This run uses the ASAP7 PDK with modified .lib files. The gates' delay, capacitance and power values were changed, so the results differ from those of the original ASAP7. The other PDK files (.lef, .gds, wire RC) are unchanged.

`config.mk`:
```
export PLATFORM = asap7
export DESIGN_NAME = mc6803_sci
export DESIGN_NICKNAME = d
export VERILOG_FILES = /design/src/rtl/mc6803_pkg.sv /design/src/rtl/sci_baud_gen.sv /design/src/rtl/mc6803_sci.sv
export SDC_FILE = /design/constraint.sdc
export NUM_CORES = 1
export LEC_CHECK = 0
export BUFFER_PORTS_ARGS = -buffer_cell BUFx4_ASAP7_75t_R
export CAP_MARGIN = 20
export CORE_MARGIN = 1
export CORE_UTILIZATION = 40
export CORNER = TC
export DETAILED_ROUTE_END_ITERATION = 10
export GPL_ROUTABILITY_DRIVEN = 0
export PLACE_DENSITY = 0.57
export RECOVER_POWER = 100
export SYNTH_ARGS = -nofsm -noshare
export SYNTH_HDL_FRONTEND = slang
export SYNTH_SLANG_ARGS = --single-unit
export TC_NLDM_LIB_FILES = /design/modified/asap7sc7p5t_AO_RVT_TT_nldm_211120.lib /design/modified/asap7sc7p5t_INVBUF_RVT_TT_nldm_220122.lib /design/modified/asap7sc7p5t_OA_RVT_TT_nldm_211120.lib /design/modified/asap7sc7p5t_SIMPLE_RVT_TT_nldm_211120.lib /design/modified/asap7sc7p5t_SEQ_RVT_TT_nldm_220123.lib
```
`constraint.sdc`:
```
# times in ps, capacitances in fF
create_clock -name clk -period 338 [get_ports clk]
set_input_delay 33.8 -clock clk [delete_from_list [all_inputs] [get_ports clk]]
set_output_delay 33.8 -clock clk [all_outputs]
set_load 1 [all_outputs]
```
`src/rtl/mc6803_pkg.sv`:
```
// Shared definitions for the MC6803 serial communications interface:
// register map, TRCSR bit positions, baud divisor table and FSM state types.
package mc6803_pkg;

   localparam logic [1:0] SCI_RMCR  = 2'd0;
   localparam logic [1:0] SCI_TRCSR = 2'd1;
   localparam logic [1:0] SCI_RDR   = 2'd2;
   localparam logic [1:0] SCI_TDR   = 2'd3;

   localparam int unsigned TRCSR_RDRF = 32'd7;
   localparam int unsigned TRCSR_ORFE = 32'd6;
   localparam int unsigned TRCSR_TDRE = 32'd5;
   localparam int unsigned TRCSR_RIE  = 32'd4;
   localparam int unsigned TRCSR_RE   = 32'd3;
   localparam int unsigned TRCSR_TIE  = 32'd2;
   localparam int unsigned TRCSR_TE   = 32'd1;
   localparam int unsigned TRCSR_WU   = 32'd0;

   typedef enum logic [2:0] {TX_IDLE, TX_PREAMBLE, TX_START, TX_DATA, TX_STOP} sci_tx_state_t;
   typedef enum logic [1:0] {RX_IDLE, RX_START, RX_DATA, RX_STOP} sci_rx_state_t;

   // Clocks per tick16 minus one; a bit time is 16, 128, 1024 or 4096 clk.
   function automatic logic [7:0] sci_tick_div(input logic [1:0] ss);
      case (ss)
         2'd0:    return 8'd0;
         2'd1:    return 8'd7;
         2'd2:    return 8'd63;
         default: return 8'd255;
      endcase
   endfunction

endpackage

```
`src/rtl/sci_baud_gen.sv`:
```
// Baud prescaler: one tick16 pulse every bit_time/16 clk, restartable on RMCR writes.
module sci_baud_gen
   import mc6803_pkg::*;
(
   input  logic       clk,
   input  logic       RST,
   input  logic [1:0] ss_i,
   input  logic       restart_i,
   output logic       tick16_o
);

   logic [7:0] cnt_q, cnt_d;
   logic       wrap_s;

   // Wrap with >= so a rate change mid-count never runs past the new divisor
   always_comb begin
      wrap_s = (cnt_q >= sci_tick_div(ss_i));
      if (restart_i || wrap_s) begin
         cnt_d = 8'd0;
      end else begin
         cnt_d = cnt_q + 8'd1;
      end
   end

   // Prescaler count register
   always_ff @(negedge clk) begin
      if (RST) begin
         cnt_q <= 8'd0;
      end else begin
         cnt_q <= cnt_d;
      end
   end

   assign tick16_o = wrap_s & ~restart_i;

endmodule

```
`src/rtl/mc6803_sci.sv`:
```
// MC6803 on-chip SCI: register file, 8N1 transmitter and receiver.
// All state changes on the falling edge of clk (one E cycle per clk).
module mc6803_sci
   import mc6803_pkg::*;
#(
   parameter int SYNC_STAGES = 2
) (
   input  logic       clk,
   input  logic       RST,
   input  logic       sel,
   input  logic       vma,
   input  logic       rw,
   input  logic [1:0] reg_addr,
   input  logic [7:0] wdata,
   output logic [7:0] rdata,
   output logic       irq_sci,
   input  logic       rxd,
   output logic       txd,
   output logic       tx_en
);

   logic [3:0]             rmcr_q, rmcr_d;
   logic [4:0]             ctl_q, ctl_d;
   logic                   rdrf_q, rdrf_d, orfe_q, orfe_d, tdre_q, tdre_d;
   logic [7:0]             rdr_q, rdr_d, tdr_q, tdr_d;
   logic                   rx_arm_q, rx_arm_d, tx_arm_q, tx_arm_d, irq_q, irq_d;
   sci_tx_state_t          tx_state_q, tx_state_d;
   logic [3:0]             tx_tick_q, tx_tick_d, tx_bit_q, tx_bit_d;
   logic [7:0]             tx_shift_q, tx_shift_d;
   logic                   txd_q, txd_d, tx_en_q, tx_en_d, te_prev_q;
   sci_rx_state_t          rx_state_q, rx_state_d;
   logic [3:0]             rx_tick_q, rx_tick_d;
   logic [2:0]             rx_bit_q, rx_bit_d;
   logic [7:0]             rx_shift_q, rx_shift_d;
   logic                   rx_prev_q, rx_prev_d;
   logic [SYNC_STAGES-1:0] sync_q;

   logic rd_s, wr_s, restart_s, tick16_s, te_s, re_s, rx_s;
   logic tx_load_s, tx_bit_end_s, rx_done_s, rx_clr_s, tx_clr_s;

   assign rd_s      = sel & vma & rw;
   assign wr_s      = sel & vma & ~rw;
   assign restart_s = wr_s & (reg_addr == SCI_RMCR);
   assign te_s      = ctl_q[TRCSR_TE];
   assign re_s      = ctl_q[TRCSR_RE];
   assign rx_s      = sync_q[SYNC_STAGES-1];

   sci_baud_gen u_baud (
      .clk       (clk),
      .RST       (RST),
      .ss_i      (rmcr_q[1:0]),
      .restart_i (restart_s),
      .tick16_o  (tick16_s)
   );

   // Register read mux
   always_comb begin
      case (reg_addr)
         SCI_RMCR:  rdata = {4'd0, rmcr_q};
         SCI_TRCSR: rdata = {rdrf_q, orfe_q, tdre_q, ctl_q};
         SCI_RDR:   rdata = rdr_q;
         SCI_TDR:   rdata = tdr_q;
         default:   rdata = 8'd0;
      endcase
   end

   // Register writes, two-step flag clearing and interrupt level
   always_comb begin
      rmcr_d   = (restart_s) ? wdata[3:0] : rmcr_q;
      ctl_d    = (wr_s && reg_addr == SCI_TRCSR) ? wdata[4:0] : ctl_q;
      tdr_d    = (wr_s && reg_addr == SCI_TDR) ? wdata : tdr_q;
      rx_clr_s = rd_s & (reg_addr == SCI_RDR) & rx_arm_q;
      tx_clr_s = wr_s & (reg_addr == SCI_TDR) & tx_arm_q;
      rx_arm_d = (rd_s & (reg_addr == SCI_TRCSR) & (rdrf_q | orfe_q)) | (rx_arm_q & ~rx_clr_s);
      tx_arm_d = (rd_s & (reg_addr == SCI_TRCSR) & tdre_q) | (tx_arm_q & ~tx_clr_s);
      // A CPU write racing a shifter load still leaves TDRE clear: the new byte is pending
      tdre_d   = (tdre_q | tx_load_s) & ~tx_clr_s;
      rdrf_d   = rdrf_q & ~rx_clr_s;
      orfe_d   = orfe_q & ~rx_clr_s;
      rdr_d    = rdr_q;
      if (rx_done_s) begin
         if (!rdrf_d) begin
            rdr_d  = rx_shift_q;
            rdrf_d = 1'b1;
            orfe_d = orfe_d | ~rx_s;
         end else begin
            orfe_d = 1'b1;
         end
      end else begin
         rdr_d = rdr_q;
      end
      irq_d = (ctl_q[TRCSR_RIE] & (rdrf_q | orfe_q)) | (ctl_q[TRCSR_TIE] & tdre_q);
   end

   // Transmit FSM: IDLE reacts immediately, every other state moves on bit boundaries
   always_comb begin
      tx_state_d   = tx_state_q;
      tx_bit_d     = tx_bit_q;
      tx_shift_d   = tx_shift_q;
      tx_load_s    = 1'b0;
      tx_bit_end_s = tick16_s & (tx_tick_q == 4'd15);
      tx_tick_d    = (tick16_s) ? tx_tick_q + 4'd1 : tx_tick_q;
      case (tx_state_q)
         TX_IDLE: begin
            tx_tick_d = 4'd0;
            tx_bit_d  = 4'd0;
            if (te_s && !te_prev_q) begin
               tx_state_d = TX_PREAMBLE;
            end else if (te_s && !tdre_q) begin
               tx_state_d = TX_START;
               tx_load_s  = 1'b1;
               tx_shift_d = tdr_q;
            end else begin
               tx_state_d = TX_IDLE;
            end
         end
         TX_PREAMBLE, TX_STOP: begin
            if (tx_bit_end_s && (tx_state_q == TX_STOP || tx_bit_q == 4'd9)) begin
               tx_bit_d   = 4'd0;
               tx_load_s  = te_s & ~tdre_q;
               tx_shift_d = (tx_load_s) ? tdr_q : tx_shift_q;
               tx_state_d = (tx_load_s) ? TX_START : TX_IDLE;
            end else begin
               tx_bit_d = (tx_bit_end_s) ? tx_bit_q + 4'd1 : tx_bit_q;
            end
         end
         TX_START: begin
            tx_state_d = (tx_bit_end_s) ? TX_DATA : TX_START;
         end
         TX_DATA: begin
            if (tx_bit_end_s) begin
               tx_shift_d = {1'b0, tx_shift_q[7:1]};
               tx_bit_d   = (tx_bit_q == 4'd7) ? 4'd0 : tx_bit_q + 4'd1;
               tx_state_d = (tx_bit_q == 4'd7) ? TX_STOP : TX_DATA;
            end else begin
               tx_state_d = TX_DATA;
            end
         end
         default: tx_state_d = TX_IDLE;
      endcase
      case (tx_state_d)
         TX_START: txd_d = 1'b0;
         TX_DATA:  txd_d = tx_shift_d[0];
         default:  txd_d = 1'b1;
      endcase
      tx_en_d = te_s | (tx_state_d != TX_IDLE);
   end

   // Receive FSM: every sample taken on tick16 from the synchronised line
   always_comb begin
      rx_state_d = rx_state_q;
      rx_bit_d   = rx_bit_q;
      rx_shift_d = rx_shift_q;
      rx_done_s  = 1'b0;
      rx_prev_d  = (tick16_s) ? rx_s : rx_prev_q;
      rx_tick_d  = (tick16_s) ? rx_tick_q + 4'd1 : rx_tick_q;
      case (rx_state_q)
         RX_IDLE: begin
            rx_tick_d  = 4'd0;
            rx_bit_d   = 3'd0;
            rx_state_d = (re_s && tick16_s && rx_prev_q && !rx_s) ? RX_START : RX_IDLE;
         end
         RX_START: begin
            if (tick16_s && rx_tick_q == 4'd7) begin
               rx_tick_d  = 4'd0;
               rx_state_d = (rx_s) ? RX_IDLE : RX_DATA;
            end else begin
               rx_state_d = RX_START;
            end
         end
         RX_DATA: begin
            if (tick16_s && rx_tick_q == 4'd15) begin
               rx_shift_d = {rx_s, rx_shift_q[7:1]};
               rx_bit_d   = rx_bit_q + 3'd1;
               rx_state_d = (rx_bit_q == 3'd7) ? RX_STOP : RX_DATA;
            end else begin
               rx_state_d = RX_DATA;
            end
         end
         RX_STOP: begin
            rx_done_s  = tick16_s & (rx_tick_q == 4'd15);
            rx_state_d = (rx_done_s) ? RX_IDLE : RX_STOP;
         end
         default: rx_state_d = RX_IDLE;
      endcase
      // Dropping RE abandons the frame without touching the flags
      rx_done_s  = rx_done_s & re_s;
      rx_state_d = (re_s) ? rx_state_d : RX_IDLE;
   end

   // State register for the whole SCI
   always_ff @(negedge clk) begin
      if (RST) begin
         rmcr_q     <= 4'd0;
         ctl_q      <= 5'd0;
         rdrf_q     <= 1'b0;
         orfe_q     <= 1'b0;
         tdre_q     <= 1'b1;
         rdr_q      <= 8'd0;
         tdr_q      <= 8'd0;
         rx_arm_q   <= 1'b0;
         tx_arm_q   <= 1'b0;
         irq_q      <= 1'b0;
         tx_state_q <= TX_IDLE;
         tx_tick_q  <= 4'd0;
         tx_bit_q   <= 4'd0;
         tx_shift_q <= 8'd0;
         txd_q      <= 1'b1;
         tx_en_q    <= 1'b0;
         te_prev_q  <= 1'b0;
         rx_state_q <= RX_IDLE;
         rx_tick_q  <= 4'd0;
         rx_bit_q   <= 3'd0;
         rx_shift_q <= 8'd0;
         rx_prev_q  <= 1'b1;
         sync_q     <= '1;
      end else begin
         rmcr_q     <= rmcr_d;
         ctl_q      <= ctl_d;
         rdrf_q     <= rdrf_d;
         orfe_q     <= orfe_d;
         tdre_q     <= tdre_d;
         rdr_q      <= rdr_d;
         tdr_q      <= tdr_d;
         rx_arm_q   <= rx_arm_d;
         tx_arm_q   <= tx_arm_d;
         irq_q      <= irq_d;
         tx_state_q <= tx_state_d;
         tx_tick_q  <= tx_tick_d;
         tx_bit_q   <= tx_bit_d;
         tx_shift_q <= tx_shift_d;
         txd_q      <= txd_d;
         tx_en_q    <= tx_en_d;
         te_prev_q  <= te_s;
         rx_state_q <= rx_state_d;
         rx_tick_q  <= rx_tick_d;
         rx_bit_q   <= rx_bit_d;
         rx_shift_q <= rx_shift_d;
         rx_prev_q  <= rx_prev_d;
         sync_q     <= {sync_q[SYNC_STAGES-2:0], rxd};
      end
   end

   assign irq_sci = irq_q;
   assign txd     = txd_q;
   assign tx_en   = tx_en_q;

endmodule

```
`asap7_excerpts/config.mk`:
```
# Some lines of asap7/config.mk
# The design's config.mk overrides what is set with ?=.
export DONT_USE_CELLS          = *x1p*_ASAP7* *xp*_ASAP7*
export DONT_USE_CELLS          += SDF* ICG*
export PLACE_DENSITY ?= 0.60
export MIN_ROUTING_LAYER       ?= M2
export MIN_CLK_ROUTING_LAYER   ?= M4
export MAX_ROUTING_LAYER       ?= M7
```
`asap7_excerpts/tech.lef`:
```
# Some lines of asap7/lef/asap7_tech_1x_201209.lef
LAYER M2
  TYPE ROUTING ;
  DIRECTION HORIZONTAL ;
  WIDTH 0.018 ;
  PITCH 0.045 0.036 ;
END M2
LAYER M3
  TYPE ROUTING ;
  DIRECTION VERTICAL ;
  PITCH 0.036 ;
  WIDTH 0.018 ;
END M3
LAYER M4
  TYPE ROUTING ;
  DIRECTION HORIZONTAL ;
  PITCH 0.048 ;
  WIDTH 0.024 ;
END M4
LAYER M5
  TYPE ROUTING ;
  DIRECTION VERTICAL ;
  PITCH 0.048 ;
  WIDTH 0.024 ;
END M5
LAYER M6
  TYPE ROUTING ;
  DIRECTION HORIZONTAL ;
  PITCH 0.064 ;
  WIDTH 0.032 ;
END M6
LAYER M7
  TYPE ROUTING ;
  DIRECTION VERTICAL ;
  PITCH 0.064 ;
  WIDTH 0.032 ;
  TYPE ROUTING ;
  DIRECTION VERTICAL ;
END M7
# Some lines of asap7/lef/asap7sc7p5t_28_R_1x_220121a.lef
SITE asap7sc7p5t
  CLASS CORE ;
  SIZE 0.054 BY 0.270 ;
END asap7sc7p5t
```
`asap7_excerpts/setRC.tcl`:
```
# Some lines of asap7/setRC.tcl
# kohm/um and fF/um, for estimates until the routed wires are extracted.
set_layer_rc -layer M2 -resistance 4.62311E-02 -capacitance 1.84542E-01
set_layer_rc -layer M3 -resistance 3.63251E-02 -capacitance 1.53955E-01
set_layer_rc -layer M4 -resistance 2.03083E-02 -capacitance 1.89434E-01
set_layer_rc -layer M5 -resistance 1.93005E-02 -capacitance 1.71593E-01
set_layer_rc -layer M6 -resistance 1.18619E-02 -capacitance 1.76146E-01
set_layer_rc -layer M7 -resistance 1.25311E-02 -capacitance 1.47030E-01
set_wire_rc -signal -resistance 3.23151E-02 -capacitance 1.73323E-01
set_wire_rc -clock -resistance 5.13971E-02 -capacitance 1.44549E-01
```
`asap7_excerpts/modified/cells.lib`:
```
/* modified .lib (not the original values) */
/* Excerpt of the modified library that the flow read. Cells: for some kinds of gate, the type with
   the most instances after synthesis of run 1. The tables are samples, cut to their first index
   points. All files have the units and conditions of the first. Other cells, attributes and tables
   are omitted. */
/* /design/modified/asap7sc7p5t_AO_RVT_TT_nldm_211120.lib (modified) */
library (asap7sc7p5t_AO_RVT_TT_nldm_211120) {
  delay_model : table_lookup;
  capacitive_load_unit (1,ff);
  leakage_power_unit : "1pW";
  time_unit : "1ps";
  voltage_unit : "1V";
  input_threshold_pct_fall : 50;
  input_threshold_pct_rise : 50;
  nom_voltage : 0.7;
  output_threshold_pct_fall : 50;
  output_threshold_pct_rise : 50;
  slew_lower_threshold_pct_fall : 10;
  slew_lower_threshold_pct_rise : 10;
  slew_upper_threshold_pct_fall : 90;
  slew_upper_threshold_pct_rise : 90;
  lu_table_template (delay_template_7x7_x1) {
    variable_1 : input_net_transition;
    variable_2 : total_output_net_capacitance;
  }
  cell (AO21x1_ASAP7_75t_R) {
    area : 0.08748;
    leakage_power () {
      value : 128.613;
    }
    pin (Y) {
      direction : output;
      function : "(A1 * A2) + (B)";
      timing () {
        related_pin : "A1";
        timing_sense : positive_unate;
        timing_type : combinational;
        cell_rise (delay_template_7x7_x1) {
          index_1 ("5, 10, 20");
          index_2 ("0.72, 1.44, 2.88");
          values ( \
            "18.5114, 22.1447, 28.7467", \
            "19.7414, 23.3729, 29.9689", \
            "22.0008, 25.6362, 32.2456" \
          );
        }
      }
    }
    pin (A1) {
      direction : input;
      capacitance : 0.483742;
    }
    pin (A2) {
      direction : input;
      capacitance : 0.495917;
    }
    pin (B) {
      direction : input;
      capacitance : 0.496541;
    }
  }
}
/* /design/modified/asap7sc7p5t_INVBUF_RVT_TT_nldm_220122.lib (modified) */
library (asap7sc7p5t_INVBUF_RVT_TT_nldm_211120) {
  lu_table_template (delay_template_7x7_x1) {
    variable_1 : input_net_transition;
    variable_2 : total_output_net_capacitance;
  }
  power_lut_template (power_template_7x7_x1) {
    variable_1 : input_transition_time;
    variable_2 : total_output_net_capacitance;
  }
  cell (BUFx2_ASAP7_75t_R) {
    area : 0.0729;
    leakage_power () {
      value : 178.718;
    }
    pin (Y) {
      direction : output;
      function : "A";
      timing () {
        related_pin : "A";
        timing_sense : positive_unate;
        timing_type : combinational;
        cell_rise (delay_template_7x7_x1) {
          index_1 ("5, 10, 20");
          index_2 ("1.44, 2.88");
          values ( \
            "18.853, 22.5442", \
            "20.832, 24.4456", \
            "24.4285, 28.0665" \
          );
        }
      }
      internal_power () {
        related_pin : "A";
        rise_power (power_template_7x7_x1) {
          index_1 ("5, 10");
          index_2 ("1.44, 2.88");
          values ( \
            "0.139034, 0.145683", \
            "0.136118, 0.142215" \
          );
        }
      }
    }
    pin (A) {
      direction : input;
      capacitance : 0.357967;
    }
  }
  cell (INVx1_ASAP7_75t_R) {
    area : 0.04374;
    leakage_power () {
      value : 70.0876;
    }
    pin (Y) {
      direction : output;
      function : "!A";
      timing () {
        related_pin : "A";
        timing_sense : negative_unate;
        timing_type : combinational;
        cell_rise (delay_template_7x7_x1) {
          index_1 ("5, 10");
          index_2 ("0.72, 1.44");
          values ( \
            "5.80201, 8.26665", \
            "7.30746, 9.75736" \
          );
        }
      }
    }
    pin (A) {
      direction : input;
      capacitance : 0.440149;
    }
  }
}
/* /design/modified/asap7sc7p5t_OA_RVT_TT_nldm_211120.lib (modified) */
library (asap7sc7p5t_OA_RVT_TT_nldm_211120) {
  lu_table_template (delay_template_7x7_x1) {
    variable_1 : input_net_transition;
    variable_2 : total_output_net_capacitance;
  }
  power_lut_template (power_template_7x7_x1) {
    variable_1 : input_transition_time;
    variable_2 : total_output_net_capacitance;
  }
  cell (OA211x2_ASAP7_75t_R) {
    area : 0.11664;
    leakage_power () {
      value : 259.851;
    }
    pin (Y) {
      direction : output;
      function : "(A1 * B * C) + (A2 * B * C)";
      timing () {
        related_pin : "A1";
        timing_sense : positive_unate;
        timing_type : combinational;
        cell_rise (delay_template_7x7_x1) {
          index_1 ("5, 10");
          index_2 ("1.44, 2.88");
          values ( \
            "27.8726, 32.3084", \
            "29.3655, 33.8069" \
          );
        }
      }
      internal_power () {
        related_pin : "C";
        when : "(!A1 * A2 * B)";
        rise_power (power_template_7x7_x1) {
          index_1 ("5, 10, 20");
          index_2 ("1.44, 2.88, 5.76");
          values ( \
            "0.0985235, 0.10176, 0.105895", \
            "0.0974916, 0.100801, 0.10522", \
            "0.0967567, 0.099812, 0.103965" \
          );
        }
      }
    }
    pin (A1) {
      direction : input;
      capacitance : 0.327022;
    }
    pin (A2) {
      direction : input;
      capacitance : 0.346328;
    }
    pin (B) {
      direction : input;
      capacitance : 0.263854;
    }
    pin (C) {
      direction : input;
      capacitance : 0.270984;
    }
  }
}
/* /design/modified/asap7sc7p5t_SIMPLE_RVT_TT_nldm_211120.lib (modified) */
library (asap7sc7p5t_SIMPLE_RVT_TT_nldm_211120) {
  lu_table_template (delay_template_7x7_x1) {
    variable_1 : input_net_transition;
    variable_2 : total_output_net_capacitance;
  }
  cell (AND3x1_ASAP7_75t_R) {
    area : 0.08748;
    leakage_power () {
      value : 153.155;
    }
    pin (Y) {
      direction : output;
      function : "(A * B * C)";
      timing () {
        related_pin : "A";
        timing_sense : positive_unate;
        timing_type : combinational;
        cell_rise (delay_template_7x7_x1) {
          index_1 ("5, 10");
          index_2 ("0.72, 1.44");
          values ( \
            "21.9032, 25.6856", \
            "23.199, 27.0287" \
          );
        }
      }
    }
    pin (A) {
      direction : input;
      capacitance : 0.401033;
    }
    pin (B) {
      direction : input;
      capacitance : 0.37605;
    }
    pin (C) {
      direction : input;
      capacitance : 0.375557;
    }
  }
  cell (NAND2x1_ASAP7_75t_R) {
    area : 0.08748;
    leakage_power () {
      value : 100.359;
    }
    pin (Y) {
      direction : output;
      function : "(!A) + (!B)";
      timing () {
        related_pin : "A";
        timing_sense : negative_unate;
        timing_type : combinational;
        cell_rise (delay_template_7x7_x1) {
          index_1 ("5, 10");
          index_2 ("0.72, 1.44");
          values ( \
            "11.311, 14.542", \
            "13.1808, 16.5179" \
          );
        }
      }
    }
    pin (A) {
      direction : input;
      capacitance : 0.81195;
    }
    pin (B) {
      direction : input;
      capacitance : 0.812071;
    }
  }
  cell (NOR2x1_ASAP7_75t_R) {
    area : 0.08748;
    leakage_power () {
      value : 117.35;
    }
    pin (Y) {
      direction : output;
      function : "(!A * !B)";
      timing () {
        related_pin : "A";
        timing_sense : negative_unate;
        timing_type : combinational;
        cell_rise (delay_template_7x7_x1) {
          index_1 ("5, 10");
          index_2 ("0.72, 1.44");
          values ( \
            "9.4011, 12.243", \
            "10.9242, 13.7885" \
          );
        }
      }
    }
    pin (A) {
      direction : input;
      capacitance : 0.700952;
    }
    pin (B) {
      direction : input;
      capacitance : 0.712026;
    }
  }
  cell (OR2x2_ASAP7_75t_R) {
    area : 0.08748;
    leakage_power () {
      value : 339.42;
    }
    pin (Y) {
      direction : output;
      function : "(A) + (B)";
      timing () {
        related_pin : "A";
        timing_sense : positive_unate;
        timing_type : combinational;
        cell_rise (delay_template_7x7_x1) {
          index_1 ("5, 10, 20");
          index_2 ("1.44, 2.88, 5.76");
          values ( \
            "14.7652, 17.4575, 22.2737", \
            "16.173, 18.8781, 23.6965", \
            "18.8603, 21.5304, 26.3469" \
          );
        }
      }
    }
    pin (A) {
      direction : input;
      capacitance : 0.390172;
    }
    pin (B) {
      direction : input;
      capacitance : 0.400988;
    }
  }
  cell (XOR2x2_ASAP7_75t_R) {
    area : 0.16038;
    leakage_power () {
      value : 303.905;
    }
    pin (Y) {
      direction : output;
      function : "(A * !B) + (!A * B)";
      timing () {
        related_pin : "A";
        timing_sense : positive_unate;
        timing_type : combinational;
        when : "!B";
        cell_rise (delay_template_7x7_x1) {
          index_1 ("5, 10, 20");
          index_2 ("1.44, 2.88");
          values ( \
            "15.4542, 18.0752", \
            "16.2635, 18.8827", \
            "17.7641, 20.3711" \
          );
        }
      }
    }
    pin (A) {
      direction : input;
      capacitance : 0.626169;
    }
    pin (B) {
      direction : input;
      capacitance : 0.660981;
    }
  }
}
/* /design/modified/asap7sc7p5t_SEQ_RVT_TT_nldm_220123.lib (modified) */
library (asap7sc7p5t_SEQ_RVT_TT_nldm_220123) {
  lu_table_template (delay_template_7x7) {
    variable_1 : input_net_transition;
    variable_2 : total_output_net_capacitance;
  }
  power_lut_template (passive_power_template_7x1) {
    variable_1 : input_transition_time;
  }
  cell (DFFLQNx1_ASAP7_75t_R) {
    area : 0.2916;
    leakage_power () {
      value : 287.171;
    }
    pin (QN) {
      direction : output;
      function : "IQN";
      timing () {
        related_pin : "CLK";
        timing_sense : non_unate;
        timing_type : falling_edge;
        cell_rise (delay_template_7x7) {
          index_1 ("5, 10");
          index_2 ("0.72, 1.44, 2.88");
          values ( \
            "32.6981, 36.183, 41.8186", \
            "33.9048, 37.3907, 43.0279" \
          );
        }
      }
    }
    pin (CLK) {
      direction : input;
      capacitance : 0.365389;
      internal_power () {
        when : "(!D * !QN)";
        rise_power (passive_power_template_7x1) {
          index_1 ("5, 10, 20");
          values ( \
            "0.31322, 0.31076, 0.306818" \
          );
        }
      }
    }
    pin (D) {
      direction : input;
      capacitance : 0.424335;
    }
    ff (IQN,IQNN) {
      clocked_on : "!CLK";
      next_state : "!D";
    }
  }
}
```
Results with the modified .lib:
Cells and area after synthesis of run 1, for the excerpt's cell types.
Cells by type: DFFLQNx1 (count 81, total area 23.620 um^2); BUFx2 (count 74, total area 5.395 um^2); NAND2x1 (count 57, total area 4.986 um^2); OA211x2 (count 43, total area 5.016 um^2); INVx1 (count 42, total area 1.837 um^2); AND3x1 (count 25, total area 2.187 um^2); AO21x1 (count 23, total area 2.012 um^2); NOR2x1 (count 18, total area 1.575 um^2); OR2x2 (count 17, total area 1.487 um^2); XOR2x2 (count 8, total area 1.283 um^2); other types (23) (count 127, total area 14.697 um^2); total (count 515, total area 64.094 um^2).

Results with the modified .lib:
==> flow_summary.toml, run 1 <==
[outcome]
outcome = "complete, but fails checks"
violations = "setup timing"

[synthesis]
synth_seq_cells = 81
synth_area_leader_cell = "DFFLQNx1"
ys.flop_type = "DFFLQNx1"
async_flop_share = 0
seq_area_frac_synth = 0.369
ys_warn_count = 1
synth_common_cells = "DFFLQNx1, BUFx2, NAND2x1"
netlist_area_um2 = 64.1
synth_area_leaders = "DFFLQNx1, BUFx2, OA211x2, NAND2x1, OA21x2"
synth_top_area_frac = 0.369
synth_nets = 531
synth_cells = 515
yosysUniqueCellTypes = 33
post-synth-top-count-cell = "DFFLQNx1"
synth_area_per_cell_um2 = 0.124

[power_and_ir_drop]
peakVddDrop_uv = 2160
p_sw_frac = 0.301
p_int_mw = 0.280
clkPwrFrac = 0.371
pwr-share-comb = 0.106
p_switching_mw = 0.121
p_per_area_nw_per_um2 = 5300
seqPwrFrac = 0.523
power.leakage_nw = 114

[floorplanning]
die_h_um = 14.7
die-width_um = 14.7
coreArea_um2 = 156
dieArea_um2 = 215
ioPinCount = 27
start_util = 0.410
num_rows = 46

[finish]
final_nets = 540
area_growth_pct = 17.8
fill_cells = 803
n_antenna_cell = 0
layout-drive-gt1-share = 0.431

[placed_design]
dp_hpwl_um = 845
post-place-ws_ps = -124
io_buffers = 26

[clocking]
clockBufferDepth = 2
clock-sinks = 81
cts_buffers = 9
clockRootBuffer = "BUFx4"
clk-insertion-delay-late_ps = 74
tritoncts = "built"
clk_pin_slew_worst_paths_ps = 26
cts.htree.levels = 3
ctsHoldBuffers = 0

[setup_path]
crit_required_ps = 304
crit_slowest_cell = "DFFLQNx1"
path_max_fanout = 2
critPathLaunchType = "register"
crit_path_max_incr_delay_ps = 42
critical_path_arrival_ps = 383
path_delay_family = "compound AO/OA/AOI/OAI gates"
endpoint_kind = "output port"
crit_chain = "NAND2x1, OA211x2, AO21x1, BUFx6f"
criticalPathCategory = "register to output port"
critPathBufInv = 1

[timing]
rsz0062_at_grt = "yes"
holdWs_ps = 40.0
relSlewSlack = 0.662
final-hold-violation-count = 0
slew_viol_final = 0
finalSetupViolCount = 47
fin_ws_ps = -79.1
skew_ps = 4.08
worst_slew_pin_slew_ps = 108

[drt]
num_vias = 4288
drc = 0
drt_iter0_markers = 151
drtPass1Iterations = 3
wl_mm = 1.18
vias_per_cell = 6.90
ant_nets = 0
wl_per_cell_um = 1.89

[grt]
grt_first_pass_wirelength_mm = 1.90
busiest_layer = "M2"
grtUsagem4 = 0.0231
grt_util_m3 = 0.136
track_usage = 0.0699
grt_max_degree = 30
grt_pass1_vias = 3985
use_m2 = 0.164
grt_overflow = 0

[run]
maxCapViolations = 0

[worst_hold_path]
holdCritPathClass = "register to register"
==> cell type report <==
class                   instances  area (um^2)  share of cell area
multi-input cells             313         33.7               0.446
flip-flops and latches         81         23.6               0.313
repair buffers                 77         10.6               0.141
well taps                      92         2.68              0.0355
inverters                      42         2.08              0.0276
clock inverters                 7         1.91              0.0253
clock buffers                   9        0.919              0.0122
==> worst register-to-register path, stage by stage, from the launching register on <==
cell and delay [ps]:
DFFLQNx1 50, OR5x1 48, AO211x2 36, AO32x2 49, OR4x1 33, BUFx6f 21
OA21x2 24, OA21x2 25, AO21x1 23
==> cell families after synthesis <==
kind of cell,synth area share
compound gates,0.244
flops,0.369
simple gates,0.242
buf+inv,0.123
xor+xnor,0.0225
==> final timing paths <==
check	startpoint	to	slack, ps	depth (start not counted)
max	rdr_q[0]	rdata[0]	-79	4
min	sync_q[0]	sync_q[1]	40	1
max reg2reg	u_baud.cnt_q[0]	rx_state_q[0]	20	8
min reg2reg	sync_q[0]	sync_q[1]	40	1
==> power by group through the flow <==
stage	sequential (mW)	combinational (mW)	clock, mW
2_1_floorplan	0.217	0.0249	0
3_3_place_gp	0.218	0.0396	0
3_5_place_dp	0.217	0.0396	0
4_1_cts	0.209	0.0435	0.152
5_1_grt	0.210	0.0447	0.161
6_report	0.209	0.0423	0.149
==> stage by stage <==
step / setup TNS (ps) / instance area (um^2) / cells / utilization / power [mW]
3_3_place_gp: -6067 / 69.7 / 592 / 0.446 / 0.257
4_1_cts: -1115 / 75.6 / 620 / 0.484 / 0.405
6_report: -1078 / 75.5 / 621 / 0.483 / 0.400
2_1_floorplan: -3564 / 66.1 / 515 / - / 0.242
5_1_grt: -1202 / 75.5 / 621 / 0.483 / 0.415
3_5_place_dp: -6102 / 69.7 / 592 / 0.446 / 0.257
==> flip-flops by register name (all words and copies together) (netlist names), 4 cells and up <==
register	count
u_baud.cnt_q	8
tdr_q	8
ctl_q	5
tx_tick_q	4
tx_shift_q	8
rdr_q	8
rmcr_q	4
tx_bit_q	4
rx_tick_q	4
rx_shift_q	8
==> cell usage in the layout (no fill, tap or decap), types with 11 or more instances in the layout <==
| cell | n |
|---|---|
| DFFLQNx1 | 81 |
| BUFx6f | 58 |
| NAND2x1 | 53 |
| OA211x2 | 43 |
| INVx1 | 36 |
| AND3x1 | 24 |
| AO21x1 | 23 |
| OA21x2 | 22 |
| BUFx4 | 21 |
| OR2x2 | 17 |
| AND2x2 | 16 |
| NOR2x1 | 16 |
| AOI211x1 | 12 |
| OR3x1 | 11 |
==> layer usage <==
metal	part of all wire	wire length, um
M4	0.060	70
M6	0	0
M7	0	0
M2	0.44	515
M3	0.48	565
M5	0.020	24
==> what timing repair did <==
action	in CTS	in global routing
pin swaps	44	11
cloned	1	0
endpoints found under the setup margin	53	51
gates resized for setup	40	3
setup buffers	11	1
Note: power is estimated with default switching activity, not from simulation.
==> run 2, diff against run 1 <==
--- a/config.mk
+++ b/config.mk
@@ -7,12 +7,14 @@
 export LEC_CHECK = 0
 export BUFFER_PORTS_ARGS = -buffer_cell BUFx4_ASAP7_75t_R
 export CAP_MARGIN = 20
+export CELL_PAD_IN_SITES_DETAIL_PLACEMENT = 0
+export CELL_PAD_IN_SITES_GLOBAL_PLACEMENT = 2
 export CORE_MARGIN = 1
 export CORE_UTILIZATION = 40
 export CORNER = TC
 export DETAILED_ROUTE_END_ITERATION = 10
 export GPL_ROUTABILITY_DRIVEN = 0
-export PLACE_DENSITY = 0.57
+export PLACE_DENSITY = 0.8
 export RECOVER_POWER = 100
 export SYNTH_ARGS = -nofsm -noshare
 export SYNTH_HDL_FRONTEND = slang
Results with the modified .lib:
==> run 2 against run 1 <==
  * The flow still finishes with violations (setup timing)
  * Non-clock buffer count is 3 lower
  * Sequential share of layout area grew 0.86 points
  * Clock-buffer cell count is 5 higher
  * Register-to-register slack is essentially flat
  * Final cell count fell by 0.48%
  * Sequential power about the same
  * Combinational power fell by 5.7%
  * Die area unchanged
  * Setup slack worse by 2.0 ps
  * Clock skew is 0.17 ps lower
==> flow_summary.toml, run 2 (synthesized netlist as in run 1, its figures left out) <==
[outcome]
outcome = "complete, but fails checks"
violations = "setup timing"

[grt]
grt_first_pass_wirelength_mm = 1.95
track_usage = 0.0718
grt_max_degree = 31
grt_overflow = 0
grt_pass1_vias = 4157

[power_and_ir_drop]
fin_total_pwr_mw = 0.415
peakVddDrop_uv = 1450
p_per_area_nw_per_um2 = 5650
power.leakage_nw = 111

[floorplanning]
dieArea_um2 = 215
start_util = 0.410
ioPinCount = 27
coreArea_um2 = 156
num_rows = 46
die_h_um = 14.7
die-width_um = 14.7

[setup_path]
critPathLaunchType = "register"
endpoint_kind = "output port"
cp-startpoint = "tdr_q[1]"
path_max_fanout = 3
crit_required_ps = 304
critical_path_arrival_ps = 385
criticalPathCategory = "register to output port"
rr_startpoint = "u_baud.cnt_q[0]"

[clocking]
cts.htree.levels = 3
cts_buffers = 9
clk_pin_slew_worst_paths_ps = 22
clock-sinks = 81
clockBufferDepth = 2
tritoncts = "built"
clockRootBuffer = "BUFx4"
clk-insertion-delay-late_ps = 72

[finish]
final_nets = 537
fin_util = 0.470
area_growth_pct = 14.7
fill_cells = 791
mostFrequentLayoutCell = "DFFLQNx1"
layoutNonFillerInstCount = 618
layout-drive-gt1-share = 0.418
layout_common_cells = "DFFLQNx1, NAND2x1, BUFx6f"
n_antenna_cell = 0

[timing]
finalSetupViolCount = 62
skew_ps = 3.91
slew_viol_final = 0
rsz0062_at_grt = "yes"
relSlewSlack = 0.675
worst_slew_pin_slew_ps = 104
final-hold-violation-count = 0
holdWs_ps = 41.5
fin_ws_ps = -81.1

[run]
maxCapViolations = 0

[drt]
wl_m3_um = 582
wl_per_cell_um = 1.95
vias_per_cell = 6.97
drt_iter0_markers = 92
num_vias = 4306
drtPass1Iterations = 5
m2Wirelength_um = 526
ant_nets = 0
wl_mm = 1.20
drc = 0
dr_wl_m4_um = 63

[placed_design]
placed_cells = 587
io_buffers = 26
dp_hpwl_um = 861
post-place-ws_ps = -130

[worst_hold_path]
hp-start = "sync_q[0]"
holdCritPathClass = "register to register"
[run 2: cell count changes in the layout (fill, tap and decap cells not counted), sizes merged]
cell / change
CKINVDC: -5
BUF: +2
AO32: +1
OR4: -1
[run 2: final cells by class]
type / instances / area (um^2) / area share
Inverter: 42 / 2.03 / 0.0276
Sequential cell: 81 / 23.6 / 0.321
Multi-Input combinational cell: 313 / 33.4 / 0.454
Tap cell: 92 / 2.68 / 0.0365
Clock inverter: 2 / 0.175 / 0.00238
Timing Repair Buffer: 74 / 9.70 / 0.132
Clock buffer: 14 / 1.90 / 0.0258
[run 2: path summary, 6_finish.rpt]
check	end	slack [ps]	cells after the start
hold / removal	sync_q[1]	41	1
setup reg to reg	rx_state_q[0]	20	8
hold reg to reg	sync_q[1]	41	1
setup / recovery	rdata[1]	-81	4
[run 2: repair_timing]
action                     4_1_cts  5_1_grt
setup endpoints to repair       53       43
gates resized for setup         40        2
hold buffers                     0        0
setup buffers                   13        2
cloned                           1        0
pin swaps                       40       15
[run 2: routing by layer]
| metal | vias to the layer above | GRT usage | share of wire |
|---|---|---|---|
| M1 | 1743 | - | - |
| M2 | 2378 | 0.165 | 0.44 |
| M3 | 154 | 0.139 | 0.48 |
| M4 | 31 | 0.0246 | 0.052 |
| M5 | 0 | 0.0215 | 0.026 |
| M6 | 0 | 0 | 0 |
| M7 | - | 0 | 0 |
[run 2: power breakdown]
part | total [mW] | switching [mW] | internal [mW] | leakage [nW]
registers | 0.210 | 0.00225 | 0.207 | 22.2
clock network | 0.165 | 0.0808 | 0.0845 | 3.54
logic | 0.0399 | 0.0195 | 0.0204 | 85.4
total | 0.415 | 0.103 | 0.312 | 111
[run 2: critical path, stage by stage, from the launching register on]
cell and delay, ps:
DFFLQNx1 44, NAND2x1 11, OA211x2 38, AO21x1 29
BUFx6f 21
[run 2: stage by stage]
stage | TNS [ps] | cell area, um^2
floorplan | -3564 | 66.1
global placement | -5991 | 69.0
detailed placement | -6045 | 69.0
CTS | -1038 | 74.1
global route | -1644 | 73.5
finish | -1543 | 73.5
==> run 3, diff against run 2 <==
--- a/config.mk
+++ b/config.mk
@@ -16,6 +16,7 @@
 export GPL_ROUTABILITY_DRIVEN = 0
 export PLACE_DENSITY = 0.8
 export RECOVER_POWER = 100
+export REMOVE_ABC_BUFFERS = 1
 export SYNTH_ARGS = -nofsm -noshare
 export SYNTH_HDL_FRONTEND = slang
 export SYNTH_SLANG_ARGS = --single-unit
Results with the modified .lib:
==> run 3 against run 2 <==
  * The flow still finishes with violations (setup timing)
  * Combinational power is 4% higher
  * Clock skew is 0.51 ps higher
  * Worst hold slack worse by 0.11 ps
  * Global-route usage is 0.053 points higher
==> flow_summary.toml, run 3 (synthesized netlist as in run 1, its figures left out) <==
[worst_hold_path]
holdCritPathClass = "register to register"
whs_path_depth = 1
hp-start = "sync_q[0]"
worstHoldEndpoint = "sync_q[1]"

[timing]
fin_ws_ps = -77.3
holdWs_ps = 41.4
final-hold-violation-count = 0
finalSetupViolCount = 45
setup_tns_ps = -1283
worst_slew_pin_slew_ps = 107
rsz0062_at_grt = "yes"
relSlewSlack = 0.665
skew_ps = 4.42
slew_viol_final = 0

[setup_path]
critPathLaunchType = "register"
critical_path_arrival_ps = 382
path_max_fanout = 2
criticalPathCategory = "register to output port"
crit_path_max_incr_delay_ps = 41
rr_startpoint = "u_baud.cnt_q[1]"
crit_chain = "NAND2x1, OA211x2, AO21x1, BUFx6f"
crit_slowest_cell = "DFFLQNx1"
rrSetupSlack_ps = 20
r2r_cells = 8
endpoint_kind = "output port"
rr_endpoint = "rx_state_q[0]"
crit_required_ps = 304

[clocking]
clockRootBuffer = "BUFx4"
clock-sinks = 81
tritoncts = "built"
ctsHoldBuffers = 0
clockBufferDepth = 2
cts_buffers = 9
clk-insertion-delay-late_ps = 72
cts.htree.levels = 3
clk_pin_slew_worst_paths_ps = 22

[grt]
grt_pass1_vias = 4042
track_usage = 0.0723
grt_max_degree = 24
grt_first_pass_wirelength_mm = 1.97
grt_overflow = 0

[finish]
fin_util = 0.471
area_growth_pct = 14.9
n_antenna_cell = 0
mostFrequentLayoutCell = "DFFLQNx1"
fill_cells = 793
stdcell_area_um2 = 73.6
final_nets = 541
layout-drive-gt1-share = 0.423
layoutNonFillerInstCount = 622
layout_common_cells = "DFFLQNx1, NAND2x1, BUFx6f"

[floorplanning]
num_rows = 46
ioPinCount = 27
start_util = 0.410
dieArea_um2 = 215
coreArea_um2 = 156
die_h_um = 14.7
die-width_um = 14.7

[placed_design]
post-place-ws_ps = -132
dp_hpwl_um = 876
placed_area_um2 = 69.1
io_buffers = 26
placed_cells = 592

[power_and_ir_drop]
p_per_area_nw_per_um2 = 5440
power.leakage_nw = 111
fin_total_pwr_mw = 0.401
peakVddDrop_uv = 1980

[outcome]
outcome = "complete, but fails checks"
violations = "setup timing"

[drt]
drt_iter0_markers = 132
ant_nets = 0
vias_per_cell = 6.97
drtPass1Iterations = 3
wl_per_cell_um = 1.97
wl_mm = 1.22
drc = 0
num_vias = 4333

[run]
maxCapViolations = 0
-- run 3: cell count changes in the layout (fill, tap and decap cells not counted), sizes merged --
cell	change
AO32	-1
BUF	+2
INV	+2
AO31	+1
-- run 3: cell type report --
type,count,area (um^2),area share
multi-input combinational,313,33.4,0.454
sequential,81,23.6,0.321
timing repair buffer,78,10.2,0.138
tap,92,2.68,0.0364
inverter,42,1.91,0.0259
clock buffer,12,1.46,0.0198
clock inverter,4,0.321,0.00436
-- run 3: what timing repair did --
action	4_1_cts	5_1_grt
gates cloned	2	0
resized for setup	47	5
pin swaps	37	23
setup buffers	9	3
endpoints found under the setup margin	54	39
endpoints found under the hold margin	0	0
-- run 3: worst max-delay path by stage --
stage	slack, ps	from	endpoint	depth (start not counted)
CTS	-79	tdr_q[3]	rdata[3]	4
detailed placement	-132	vma	rdr_q[6]	9
finish	-77	tdr_q[3]	rdata[3]	4
floorplan	-127	sel	rdr_q[4]	7
global placement	-127	vma	rdr_q[5]	9
global route	-86	rdr_q[0]	rdata[0]	4
-- run 3: critical path, delay by kind of cell, from the launching register on --
kind,cells,cell delay [ps]
AND/OR/NAND/NOR,1,12
AO/OA/AOI/OAI,2,68
buffers and inverters,1,20
flip-flops,1,41
-- run 3: report_power, final --
group / internal, mW / switching (mW)
clock network: 0.0659 / 0.0840
logic: 0.0216 / 0.0196
registers: 0.207 / 0.00223
total: 0.295 / 0.106
-- run 3: layer usage --
| metal | wire length [um] | track usage | up-vias |
|---|---|---|---|
| M7 | 0 | 0 | - |
| M6 | 0 | 0 | 0 |
| M3 | 585 | 0.140 | 186 |
| M2 | 527 | 0.169 | 2368 |
| M5 | 25 | 0.0180 | 0 |
| M1 | - | - | 1750 |
| M4 | 84 | 0.0251 | 29 |
